<file path="config.mk">
export PLATFORM = asap7
export DESIGN_NAME = alu_add_and_cmp
export DESIGN_NICKNAME = d
export VERILOG_FILES = /design/src/rtl/alu_pkg.sv /design/src/rtl/alu_cond_check.sv /design/src/rtl/alu_add_and_cmp.sv
export SDC_FILE = /design/constraint.sdc
export NUM_CORES = 1
export LEC_CHECK = 0
export ABC_AREA = 0
export CAP_MARGIN = 20
export CORE_MARGIN = 1.5
export CORE_UTILIZATION = 45
export CORNER = TC
export DETAILED_ROUTE_END_ITERATION = 8
export DONT_BUFFER_PORTS = 1
export GPL_ROUTABILITY_DRIVEN = 0
export HOLD_SLACK_MARGIN = 10.0
export PLACE_DENSITY_LB_ADDON = 0.2
export RECOVER_POWER = 100
export SLEW_MARGIN = 20
export SYNTH_ARGS = -nofsm -noshare
export SYNTH_HDL_FRONTEND = slang
export SYNTH_SLANG_ARGS = --single-unit
</file>
<file path="constraint.sdc">
# times in ps, capacitances in fF
create_clock -name clk -period 970 [get_ports clk]
set_clock_uncertainty 5 [all_clocks]
set_input_delay 97 -clock clk [delete_from_list [all_inputs] [get_ports clk]]
set_output_delay 97 -clock clk [all_outputs]
set_load 5 [all_outputs]
</file>
<file path="src/rtl/alu_pkg.sv">
// Shared encodings for the ADD/AND/CMP execute slice: opcodes, condition codes, NZCV bit positions.
package alu_pkg;

  typedef enum logic [1:0] {
    OP_ADD = 2'b00,
    OP_AND = 2'b01,
    OP_CMP = 2'b10,
    OP_RSV = 2'b11
  } alu_op_e;

  localparam logic [3:0] COND_AL = 4'b0000;
  localparam logic [3:0] COND_EQ = 4'b0001;
  localparam logic [3:0] COND_GT = 4'b0010;
  localparam logic [3:0] COND_LT = 4'b0011;
  localparam logic [3:0] COND_GE = 4'b0100;
  localparam logic [3:0] COND_LE = 4'b0101;
  localparam logic [3:0] COND_HI = 4'b0110;
  localparam logic [3:0] COND_CC = 4'b0111;
  localparam logic [3:0] COND_CS = 4'b1000;

  localparam int FLAG_N = 3;
  localparam int FLAG_Z = 2;
  localparam int FLAG_C = 1;
  localparam int FLAG_V = 0;

endpackage

</file>
<file path="src/rtl/alu_cond_check.sv">
// Combinational condition evaluator: decides whether an instruction with code cond may execute
// given the current NZCV flags. Codes above CS never pass.
module alu_cond_check
  import alu_pkg::*;
(
  input  logic [3:0] cond,
  input  logic [3:0] nzcv,
  output logic       pass
);

  logic n, z, c, v;

  assign n = nzcv[FLAG_N];
  assign z = nzcv[FLAG_Z];
  assign c = nzcv[FLAG_C];
  assign v = nzcv[FLAG_V];

  always_comb begin
    pass = 1'b0;
    case (cond)
      COND_AL: pass = 1'b1;
      COND_EQ: pass = z;
      COND_GT: pass = ~z & (n == v);
      COND_LT: pass = (n != v);
      COND_GE: pass = (n == v);
      COND_LE: pass = z | (n != v);
      COND_HI: pass = c & ~z;
      COND_CC: pass = ~c;
      COND_CS: pass = c;
      default: pass = 1'b0;
    endcase
  end

endmodule

</file>
<file path="src/rtl/alu_add_and_cmp.sv">
// Registered ADD/AND/CMP execute slice owning the NZCV register; 1-cycle latency.
// Condition gating is built only when ALU_COND_EN is defined; otherwise every legal op executes.
module alu_add_and_cmp
  import alu_pkg::*;
#(
  parameter int WIDTH = 32
) (
  input  logic             clk,
  input  logic             rst_n,
  input  logic             in_valid,
  input  logic [1:0]       op,
  input  logic [3:0]       cond,
  input  logic             s,
  input  logic [WIDTH-1:0] a,
  input  logic [WIDTH-1:0] b,
  output logic             out_valid,
  output logic             executed,
  output logic [WIDTH-1:0] result,
  output logic [3:0]       flags
);

  localparam int MSB = WIDTH - 1;

  logic             cond_pass;
  logic             op_legal;
  logic             do_exec;
  logic [WIDTH:0]   sum_ext;
  logic [WIDTH:0]   diff_ext;
  logic [WIDTH-1:0] sum;
  logic [WIDTH-1:0] diff;
  logic [WIDTH-1:0] and_res;
  logic             add_v;
  logic             cmp_v;
  logic [WIDTH-1:0] result_next;
  logic [3:0]       flags_next;

`ifdef ALU_COND_EN
  alu_cond_check u_cond_check (
    .cond (cond),
    .nzcv (flags),
    .pass (cond_pass)
  );
`else
  logic cond_unused;
  assign cond_unused = ^cond;
  assign cond_pass   = 1'b1;
`endif

  assign op_legal = (op != OP_RSV);
  assign do_exec  = in_valid & cond_pass & op_legal;

  assign sum_ext  = {1'b0, a} + {1'b0, b};
  assign diff_ext = {1'b0, a} - {1'b0, b};
  assign sum      = sum_ext[MSB:0];
  assign diff     = diff_ext[MSB:0];
  assign and_res  = a & b;

  // Signed overflow: ADD overflows when like-signed operands give an unlike-signed sum;
  // CMP when unlike-signed operands give a difference whose sign differs from a.
  assign add_v = (a[MSB] == b[MSB]) & (sum[MSB] != a[MSB]);
  assign cmp_v = (a[MSB] != b[MSB]) & (diff[MSB] != a[MSB]);

  always_comb begin
    result_next = result;
    flags_next  = flags;
    case (alu_op_e'(op))
      OP_ADD: begin
        result_next = sum;
        if (s) begin
          flags_next[FLAG_N] = sum[MSB];
          flags_next[FLAG_Z] = (sum == '0);
          flags_next[FLAG_C] = sum_ext[WIDTH];
          flags_next[FLAG_V] = add_v;
        end
      end
      OP_AND: begin
        result_next = and_res;
        if (s) begin
          flags_next[FLAG_N] = and_res[MSB];
          flags_next[FLAG_Z] = (and_res == '0);
        end
      end
      OP_CMP: begin
        flags_next[FLAG_N] = diff[MSB];
        flags_next[FLAG_Z] = (a == b);
        // The extension bit is the borrow; carry means no borrow (a >= b unsigned).
        flags_next[FLAG_C] = ~diff_ext[WIDTH];
        flags_next[FLAG_V] = cmp_v;
      end
      default: begin
      end
    endcase
  end

  always_ff @(posedge clk) begin
    if (!rst_n) begin
      out_valid <= 1'b0;
      executed  <= 1'b0;
      result    <= '0;
      flags     <= 4'b0000;
    end else begin
      out_valid <= in_valid;
      executed  <= do_exec;
      if (do_exec) begin
        result <= result_next;
        flags  <= flags_next;
      end
    end
  end

endmodule

</file>
# --- After elaboration in Yosys (flattened, before gate mapping) ---
# Index checks and enable logic that the tools add are counted.
op_classes:
  shift: 0
  mux: 5
  eq_ne: 10
  n_bitwise: 5
  add_sub_neg: 2
  multipliers: 0
  reduce_logical: 9
  n_lt_le_gt_ge: 0
  div_mod_pow: 0
op_table:
  columns: ["cell", "count"]
  rows:
  - ["$logic_not 32->1", 2]
  - ["$pmux 32 s2", 1]
  - ["$add 32x32->33", 1]
  - ["$sub 32x32->33", 1]
  - ["$and 32x32->32", 1]
  - ["$eq 32x32->1", 1]
  - ["$ne 2x2->1 const B", 3]
  - ["$pmux 2 s3", 1]
  - ["$mux 4", 1]
  - ["$pmux 2 s2", 1]
  - ["$reduce_and 4->1", 1]
  - ["$reduce_bool 2->1", 2]
  - ["$and 1x1->1", 3]
  - ["$ne 1x1->1", 3]
  - ["$reduce_and 3->1", 1]
  - ["$reduce_bool 3->1", 1]
  - ["$eq 2x1->1 const B", 1]
  - ["$eq 2x2->1 const B", 1]
  - ["$logic_not 2->1", 1]
  - ["$mux 2", 1]
  - ["$reduce_and 2->1", 1]
  - ["$eq 1x1->1", 1]
  - ["$not 1->1", 1]
word_totals:
  in_bits: 74
  word_cells: 36
  mem_bits_rw: 0
  output_inout_bits: 38
  n_memories: 0
  ff_bits: 38
  mem_bits_ro: 0
  latchBits: 0

# --- Depth between registers and ports, before layout ---
# Gate-level depths: netlist of run 1.
logic_depth:
  depth_word: 5
  depth_mapped: 12
  ltp_nobuf: 12

# --- Worst setup path before layout of run 1 ---
# Ideal clock, no wire load.
synth_path:
  path_type: "input-to-reg"
  startpoint: "input port a[0]"
  endpoint: "register flags[2]"
  required_time_ps: 944.5
  n_path_buf: 0
  setup_ps: 20.5
  slack_ps: 469.8
  arrival_ps: 474.7
  cell_stages: 11
  cell_sequence: "AND2x2 > FAx1 > XNOR2x1 > AND5x2 > OAI21x1 > AO221x1 > OR5x1 > OR5x1 > OR5x1 > OR5x1 > NAND2x1"
synth_via:
  elab_chain_len: 4
  elab_cells_between_ends: 8
  cone_classes: "add/sub (1); eq/ne (1); mux (3); bitwise (1); reduce/logical (2)"
synth_lines:
  columns: ["element", "line", "source"]
  rows:
  - ["start: declaration", "alu_add_and_cmp.sv:14", "input logic [WIDTH-1:0] a,"]
  - ["$add 32x32->33 or $and 32x32->32 (tied branches)", "alu_add_and_cmp.sv:52, alu_add_and_cmp.sv:56", null]
  - ["$logic_not 32->1 (on tied branches)", "alu_add_and_cmp.sv:71, alu_add_and_cmp.sv:80", null]
  - ["$mux 4 or $mux 2 (tied branches)", "alu_add_and_cmp.sv:69, alu_add_and_cmp.sv:78", null]
  - ["$pmux 2 s3 (*)", "alu_add_and_cmp.sv:66", "case (alu_op_e'(op))"]
  - ["end signal: assignment", "alu_add_and_cmp.sv:106", "flags <= flags_next;"]
  - ["end: declaration", "alu_add_and_cmp.sv:19", "output logic [3:0] flags"]
# Mark *: on every way between the ends. The rest lies on a longest branch, timed or not. The select of a mux whose other input is x is not followed.
# A chain may end at the register's enable or synchronous reset.

# --- Worst setup path after layout of run 1 ---
layout_path:
  startpoint: "input port op[0]"
  endpoint: "register flags[2]"
layout_via:
  elab_chain_len: 3
  elab_cells_between_ends: 10
  cone_classes: "eq/ne (5); mux (1); bitwise (1); reduce/logical (3)"
layout_lines:
  columns: ["element", "line", "source"]
  rows:
  - ["start: declaration", "alu_add_and_cmp.sv:11", "input logic [1:0] op,"]
  - ["$eq 2x1->1 (tied with other cells)", "alu_add_and_cmp.sv:66", null]
  - ["$ne 2x2->1 (no line) (tied with other cells)", null, null]
  - ["$reduce_and 4->1 (no line)", null, null]
# Several ways; a longest one is shown, not always the timed one.

==> flow_metrics.env, run 1 <==
export IMPL_synth_top_flop_cell="DFFHQNx1"
export IMPL_resized_after_cts=0
export IMPL_floorplan_die_height_um=16.9
export IMPL_post_synth_top_area_fraction=0.128
export IMPL_cts_setup_buffers=0
export IMPL_drv_slew=0
export IMPL_layout_drive_gt1_share=0.445
export IMPL_cts_num_sinks=38
export IMPL_holdPathStages=1
export IMPL_synthDominantAreaCellType="DFFHQNx1"
export IMPL_synthesis_yosys_warnings=1
export IMPL_synth_ff_latch_count=38
export IMPL_largest_net_degree_at_the_start_of_global_routing=36
export IMPL_worst_r2r_cell_count=7
export IMPL_floorplan_initialDensity=0.463
export IMPL_portBuffers=0
export IMPL_max_stage_delay_ps=78
export IMPL_static_leakage_power_nw=68.4
export IMPL_die_width_um=16.9
export IMPL_grt_pass1_wl_um=3450
export IMPL_syn2layout_area_growth_pct=0.692
export IMPL_worst_endpoint_required_ps=1010
export IMPL_layout_cell_area_non_filler_um2=87.1
export IMPL_post_drt_wl_per_cell_um=2.74
export IMPL_detailed_place_hpwl_um=1930
export IMPL_fp_dieArea_um2=284
export IMPL_postSynth_asyncResetShare=0
export IMPL_grt_pass1_vias=6332
export IMPL_critical_path_cell_chain="INVx1 > NAND2x1 > AND5x2 > OAI21x1 > AO221x1 > OR5x1 > OR5x1 > OR5x1 > OR5x1 > NAND2x1"
export IMPL_netlist_top_cells_area="DFFHQNx1 (13%), AND2x2 (9.0%), XNOR2x2 (7.2%), AO21x1 (6.9%), XOR2x2 (6.5%)"
export IMPL_rows=50
export IMPL_max_cap_viol_count=0
export IMPL_synth_cells=777
export IMPL_cts_clk_pin_slew_worst_paths_ps=25
export IMPL_slew_limit_headroom=0.244
export IMPL_starting_drt_drc_count=144
export IMPL_clock_fmax_mhz=1960
export IMPL_cts_tree="done"
export IMPL_core_um2=187
export IMPL_drc=0
export IMPL_critical_path_slowest_cell="INVx1"
export IMPL_placed_area_um2=86.3
export IMPL_clock_insertion_delay_at_the_later_pin_of_the_skew_report_ps=56
export IMPL_timing_final_crit_period_ps=510
export IMPL_grt_remaining_overflow=0
export IMPL_worst_path_stages=10
export IMPL_final_hold_violation_count=0
export IMPL_final_hold_worst_slack_ps=33.1
export IMPL_drtAntennaViolNets=0
export IMPL_setup_violations_final=0
export IMPL_routed_wl_um=2330
export IMPL_syn_area_um2=86.5
export IMPL_drt_pass_1_iters=4
export IMPL_setup_worst_path_class="input pin to register"
export IMPL_gr_usage_all_layers=0.0946
export IMPL_timing_critical_path_arrival_ps=550
export IMPL_status="completed"
export IMPL_rsz0062_at_grt="false"
export IMPL_vias=7193
export IMPL_postLayoutSetupSlackWorst_ps=460
export IMPL_synth_yosys_seq_area_share=0.128
export IMPL_viasPerCell=8.45
export IMPL_tns_ps=0
export IMPL_critical_path_startpoint_type="input pin"
export IMPL_detailedPlace_worstSlack_ps=408
export IMPL_num_antenna_cells=0
export IMPL_largest_delay_share_family_worst_path="simple AND/OR/NAND/NOR gates"
export IMPL_post_synthesis_net_count=852
export IMPL_power_density_nw_per_um2=2140
export IMPL_synth_cell_types=44
export IMPL_crit_path_frequent_cell="OR5x1"
export IMPL_cts_root_buf="BUFx4"
export IMPL_cts_max_level=2
export IMPL_post_synth_cell_area_avg_um2=0.111
export IMPL_vdd_ir_drop_worst_v=0.000798
export IMPL_worst_setup_path_end_kind="register"
export IMPL_hold_class="input pin to register"
export IMPL_worstMarginPinSlew_ps=242
export IMPL_numCtsBuffers=5
export IMPL_layout_nets=825
export IMPL_clk_path_buf_depth=2
export IMPL_pin_count=112
export IMPL_timing_critical_path_buf_inv=1
export IMPL_postCtsHoldBufs=0
export IMPL_min_period_over_period=0.526
export IMPL_crit_path_max_fanout=27
-- routing by layer --
| layer | share of wire | track usage | routed length [um] | vias to the layer above |
|---|---|---|---|---|
| M1 | - | - | - | 2694 |
| M2 | 0.37 | 0.223 | 869 | 3895 |
| M3 | 0.44 | 0.175 | 1020 | 543 |
| M4 | 0.15 | 0.0367 | 349 | 61 |
| M5 | 0.040 | 0.0249 | 94 | 0 |
| M6 | 0 | 0 | 0 | 0 |
| M7 | 0 | 0 | 0 | - |
-- kinds of logic (layout without fill, tap and decap cells) --
kind of cell | count (synthesis) | count (layout) | synth area share
DFF | 38 | 38 | 0.128
adders and majority gates | 36 | 36 | 0.0555
buffers and inverters | 134 | 108 | 0.0857
xor gates and xnor gates | 77 | 77 | 0.143
AOI/OAI and AO/OA | 246 | 246 | 0.325
and+or+nand+nor | 246 | 246 | 0.262
-- power by group --
group,leakage (nW),total [W],internal (W),switching [W]
registers,8.52,0.0000512,0.0000501,0.00000111
clock network,0.878,0.0000278,0.0000108,0.0000170
logic,59.0,0.000107,0.0000542,0.0000526
-- stage by stage --
step,utilization,std cells,power (W)
6_report,0.466,851,0.000186
2_1_floorplan,-,777,0.000154
3_5_place_dp,0.463,843,0.000159
5_1_grt,0.466,851,0.000191
4_1_cts,0.467,851,0.000186
3_3_place_gp,0.463,843,0.000158
-- synthesized netlist by cell type (11+ instances only) --
master / instances
INVx1: 100
AND2x2: 89
AO21x1: 68
OA21x2: 51
OA211x2: 44
XNOR2x2: 39
DFFHQNx1: 38
MAJx2: 35
XOR2x2: 35
AND3x1: 31
NAND2x1: 27
OR3x1: 22
NOR2x1: 19
BUFx2: 18
AO221x1: 17
AO22x1: 16
OR2x2: 16
OR4x1: 13
AND4x1: 11
OAI21x1: 11
-- path summary, 6_finish.rpt --
kind / startpoint / end / slack (ps)
worst max-delay path: op[0] / flags[2] / 460
worst min register to register: result[18] / result[18] / 60
worst min-delay path: rst_n / result[17] / 33
worst max register to register: flags[2] / flags[2] / 639
-- placed cells by master, fill, tap and decap left out, types with 8 or more instances in the layout --
cell | netlist | final
NOR2x1 | 19 | 19
XNOR2x2 | 39 | 39
OA211x2 | 44 | 44
AND2x2 | 89 | 89
AO221x1 | 17 | 17
OR2x2 | 16 | 16
XOR2x2 | 35 | 35
OAI21x1 | 11 | 11
OR4x1 | 13 | 13
AO21x1 | 68 | 68
AND4x1 | 11 | 12
INVx1 | 100 | 100
OR3x1 | 22 | 24
MAJx2 | 35 | 35
OA21x2 | 51 | 51
DFFHQNx1 | 38 | 38
AND3x1 | 31 | 31
AO22x1 | 16 | 16
AOI21x1 | 8 | 8
OR5x1 | 9 | 9
NAND2x1 | 27 | 27
-- flip-flops by register name (all words and copies together) (netlist names) --
name / flops
result: 32
executed: 1
out_valid: 1
flags: 4
-- final cells by class --
type	count	area, um^2
well taps	100	2.92
clock inverters	3	0.248
multi-input cells	605	67.9
clock buffers	5	0.510
fillers	1040	99.6
inverters	100	4.37
flip-flops and latches	38	11.1
No activity file was read; power rests on OpenSTA's default activity.
==> inputs of run 2 (changes only) <==
Clock period 970 ps to 480 ps, I/O delays scaled along.
==> run 2 against run 1 <==
Highest routed layer unchanged. Non-clock buffer count is 8 higher. Critical path depth is 1 higher. Clock power grew to 3.0 times the previous value. Worst setup slack worse by 380 ps. Clock-buffer cell count is 3 higher. Routed wire length is 0.99% higher. Sequential share of layout area is 0.16 points lower. Cell area is 1.3% higher. First-iteration DRC count is 24% higher. Worst hold slack worse by 18 ps. Sequential power is 100% higher. Via count is 0.81% higher.
==> flow_metrics.env, run 2 (same netlist as run 1, synthesis figures left out) <==
export IMPL_cts_root_buf="BUFx4"
export IMPL_grt_pass1_wl_um=3480
export IMPL_fillCellCount=1019
export IMPL_critical_path_startpoint_type="input pin"
export IMPL_clk_path_buf_depth=2
export IMPL_viasPerCell=8.44
export IMPL_p_sw_frac=0.352
export IMPL_max_stage_delay_ps=50
export IMPL_worst_setup_path_end_kind="register"
export IMPL_drtAntennaViolNets=0
export IMPL_final_hold_worst_slack_ps=15.1
export IMPL_timing_critical_path_arrival_ps=445
export IMPL_critical_path_slowest_cell="OR5x1"
export IMPL_routed_wl_um=2350
export IMPL_max_cap_viol_count=0
export IMPL_hold_class="input pin to register"
export IMPL_power_density_nw_per_um2=4620
export IMPL_detailedPlace_worstSlack_ps=9.53
export IMPL_largest_registers="result x32, flags x4"
export IMPL_floorplan_initialDensity=0.463
export IMPL_starting_drt_drc_count=179
export IMPL_pin_count=112
export IMPL_rows=50
export IMPL_critical_path_cell_chain="AND2x2 > FAx1 > XNOR2x1 > AND5x2 > OAI21x1 > AO221x1 > OR5x1 > OR5x1 > OR5x1 > OR5x1 > NAND2x1"
export IMPL_clock_insertion_delay_at_the_later_pin_of_the_skew_report_ps=57
export IMPL_cts_tree="done"
export IMPL_critical_path_startpoint="a[0]"
export IMPL_post_drt_wl_per_cell_um=2.74
export IMPL_most_common_layout_cells="INVx1 (100), AND2x2 (89), AO21x1 (68), OA21x2 (51), OA211x2 (44)"
export IMPL_tns_ps=0
export IMPL_largest_net_degree_at_the_start_of_global_routing=36
export IMPL_internal_power_w=0.000264
export IMPL_die_width_um=16.9
export IMPL_top_register="result"
export IMPL_numCtsBuffers=5
export IMPL_slew_limit_headroom=0.358
export IMPL_final_common_cell="INVx1"
export IMPL_portBuffers=0
export IMPL_cts_clk_pin_slew_worst_paths_ps=25
export IMPL_setup_violations_final=0
export IMPL_net_load_switching_power_w=0.000143
export IMPL_status="completed"
export IMPL_clock_power_share=0.208
export IMPL_timing_final_crit_period_ps=405
export IMPL_reg2reg_slack_ps=156
export IMPL_regToRegStartpoint="flags[2]"
export IMPL_postLayoutSetupSlackWorst_ps=75.4
export IMPL_vdd_ir_drop_worst_v=0.00182
export IMPL_drc=0
export IMPL_min_period_over_period=0.843
export IMPL_cts_max_level=2
export IMPL_largest_delay_share_family_worst_path="simple AND/OR/NAND/NOR gates"
export IMPL_cts_num_sinks=38
export IMPL_grt_pass1_vias=6209
export IMPL_comb_power_share=0.538
export IMPL_worst_endpoint_required_ps=521
export IMPL_detailed_place_hpwl_um=1960
export IMPL_num_antenna_cells=0
export IMPL_share_of_power_burned_in_registers=0.254
export IMPL_gr_usage_all_layers=0.0956
export IMPL_static_leakage_power_nw=70.0
export IMPL_worstHoldStart="s"
export IMPL_timing_critical_path_buf_inv=0
export IMPL_drv_slew=0
export IMPL_grt_remaining_overflow=0
export IMPL_crit_path_max_fanout=4
export IMPL_drt_pass_1_iters=4
export IMPL_clock_fmax_mhz=2470
export IMPL_layout_drive_gt1_share=0.451
export IMPL_fp_dieArea_um2=284
export IMPL_utilization=0.473
export IMPL_largest_reg_flops=32
export IMPL_crit_path_frequent_cell="OR5x1"
export IMPL_syn2layout_area_growth_pct=1.99
export IMPL_final_hold_violation_count=0
export IMPL_worstMarginPinSlew_ps=205
export IMPL_floorplan_die_height_um=16.9
export IMPL_vias=7251
export IMPL_resized_after_cts=0
export IMPL_core_um2=187
export IMPL_rsz0062_at_grt="false"
export IMPL_layout_nets=833
export IMPL_setup_worst_path_class="input pin to register"
-- run 2: cell count changes in the layout (fill, tap and decap cells not counted) --
cell,before,now
BUFx2,0,6
BUFx3,0,2
INVx3,2,0
BUFx10,0,1
BUFx24,0,1
BUFx4f,0,1
INVx5,1,0
-- run 2: worst paths after layout --
kind,cells past startpoint,to
min,3,flags[0]
max reg2reg,7,flags[2]
min reg2reg,1,result[18]
max,11,flags[2]
-- run 2: power groups by stage --
stage | registers, W | logic [W] | clock network (W)
6_report | 0.000104 | 0.000219 | 0.0000845
5_1_grt | 0.000104 | 0.000226 | 0.0000877
4_1_cts | 0.000104 | 0.000218 | 0.0000849
3_5_place_dp | 0.000107 | 0.000215 | 0
3_3_place_gp | 0.000107 | 0.000214 | 0
2_1_floorplan | 0.000107 | 0.000204 | 0
-- run 2: timing repair --
action,CTS,global route
setup buffers,0,0
hold buffers,4,0
endpoints found under the hold margin,37,0
-- run 2: metal layers --
metal	up-vias	GRT usage	routed length [um]
M7	-	0	0
M6	0	0	0
M5	0	0.0259	99
M4	60	0.0335	315
M3	541	0.174	1010
M2	3941	0.232	932
M1	2709	-	-
-- run 2: through the flow --
stage               std cells  instance area, um^2  total power, W
detailed placement        847                 86.7        0.000323
global placement          847                 86.7        0.000322
CTS                       859                 88.3        0.000406
global route              859                 88.2        0.000418
floorplan                 777                 86.5        0.000311
finish                    859                 88.2        0.000407
-- run 2: tightest hold or removal path, delay by kind of cell --
kind / cells / cell delay (ps)
AOI/OAI and AO/OA: 3 / 46
-- run 2: final cells by class --
class | count | area [um^2] | area share
multi-input combinational | 605 | 67.9 | 0.770
sequential | 38 | 11.1 | 0.126
inverter | 100 | 4.37 | 0.0496
tap | 100 | 2.92 | 0.0331
clock buffer | 8 | 1.27 | 0.0144
timing repair buffer | 8 | 0.612 | 0.00694
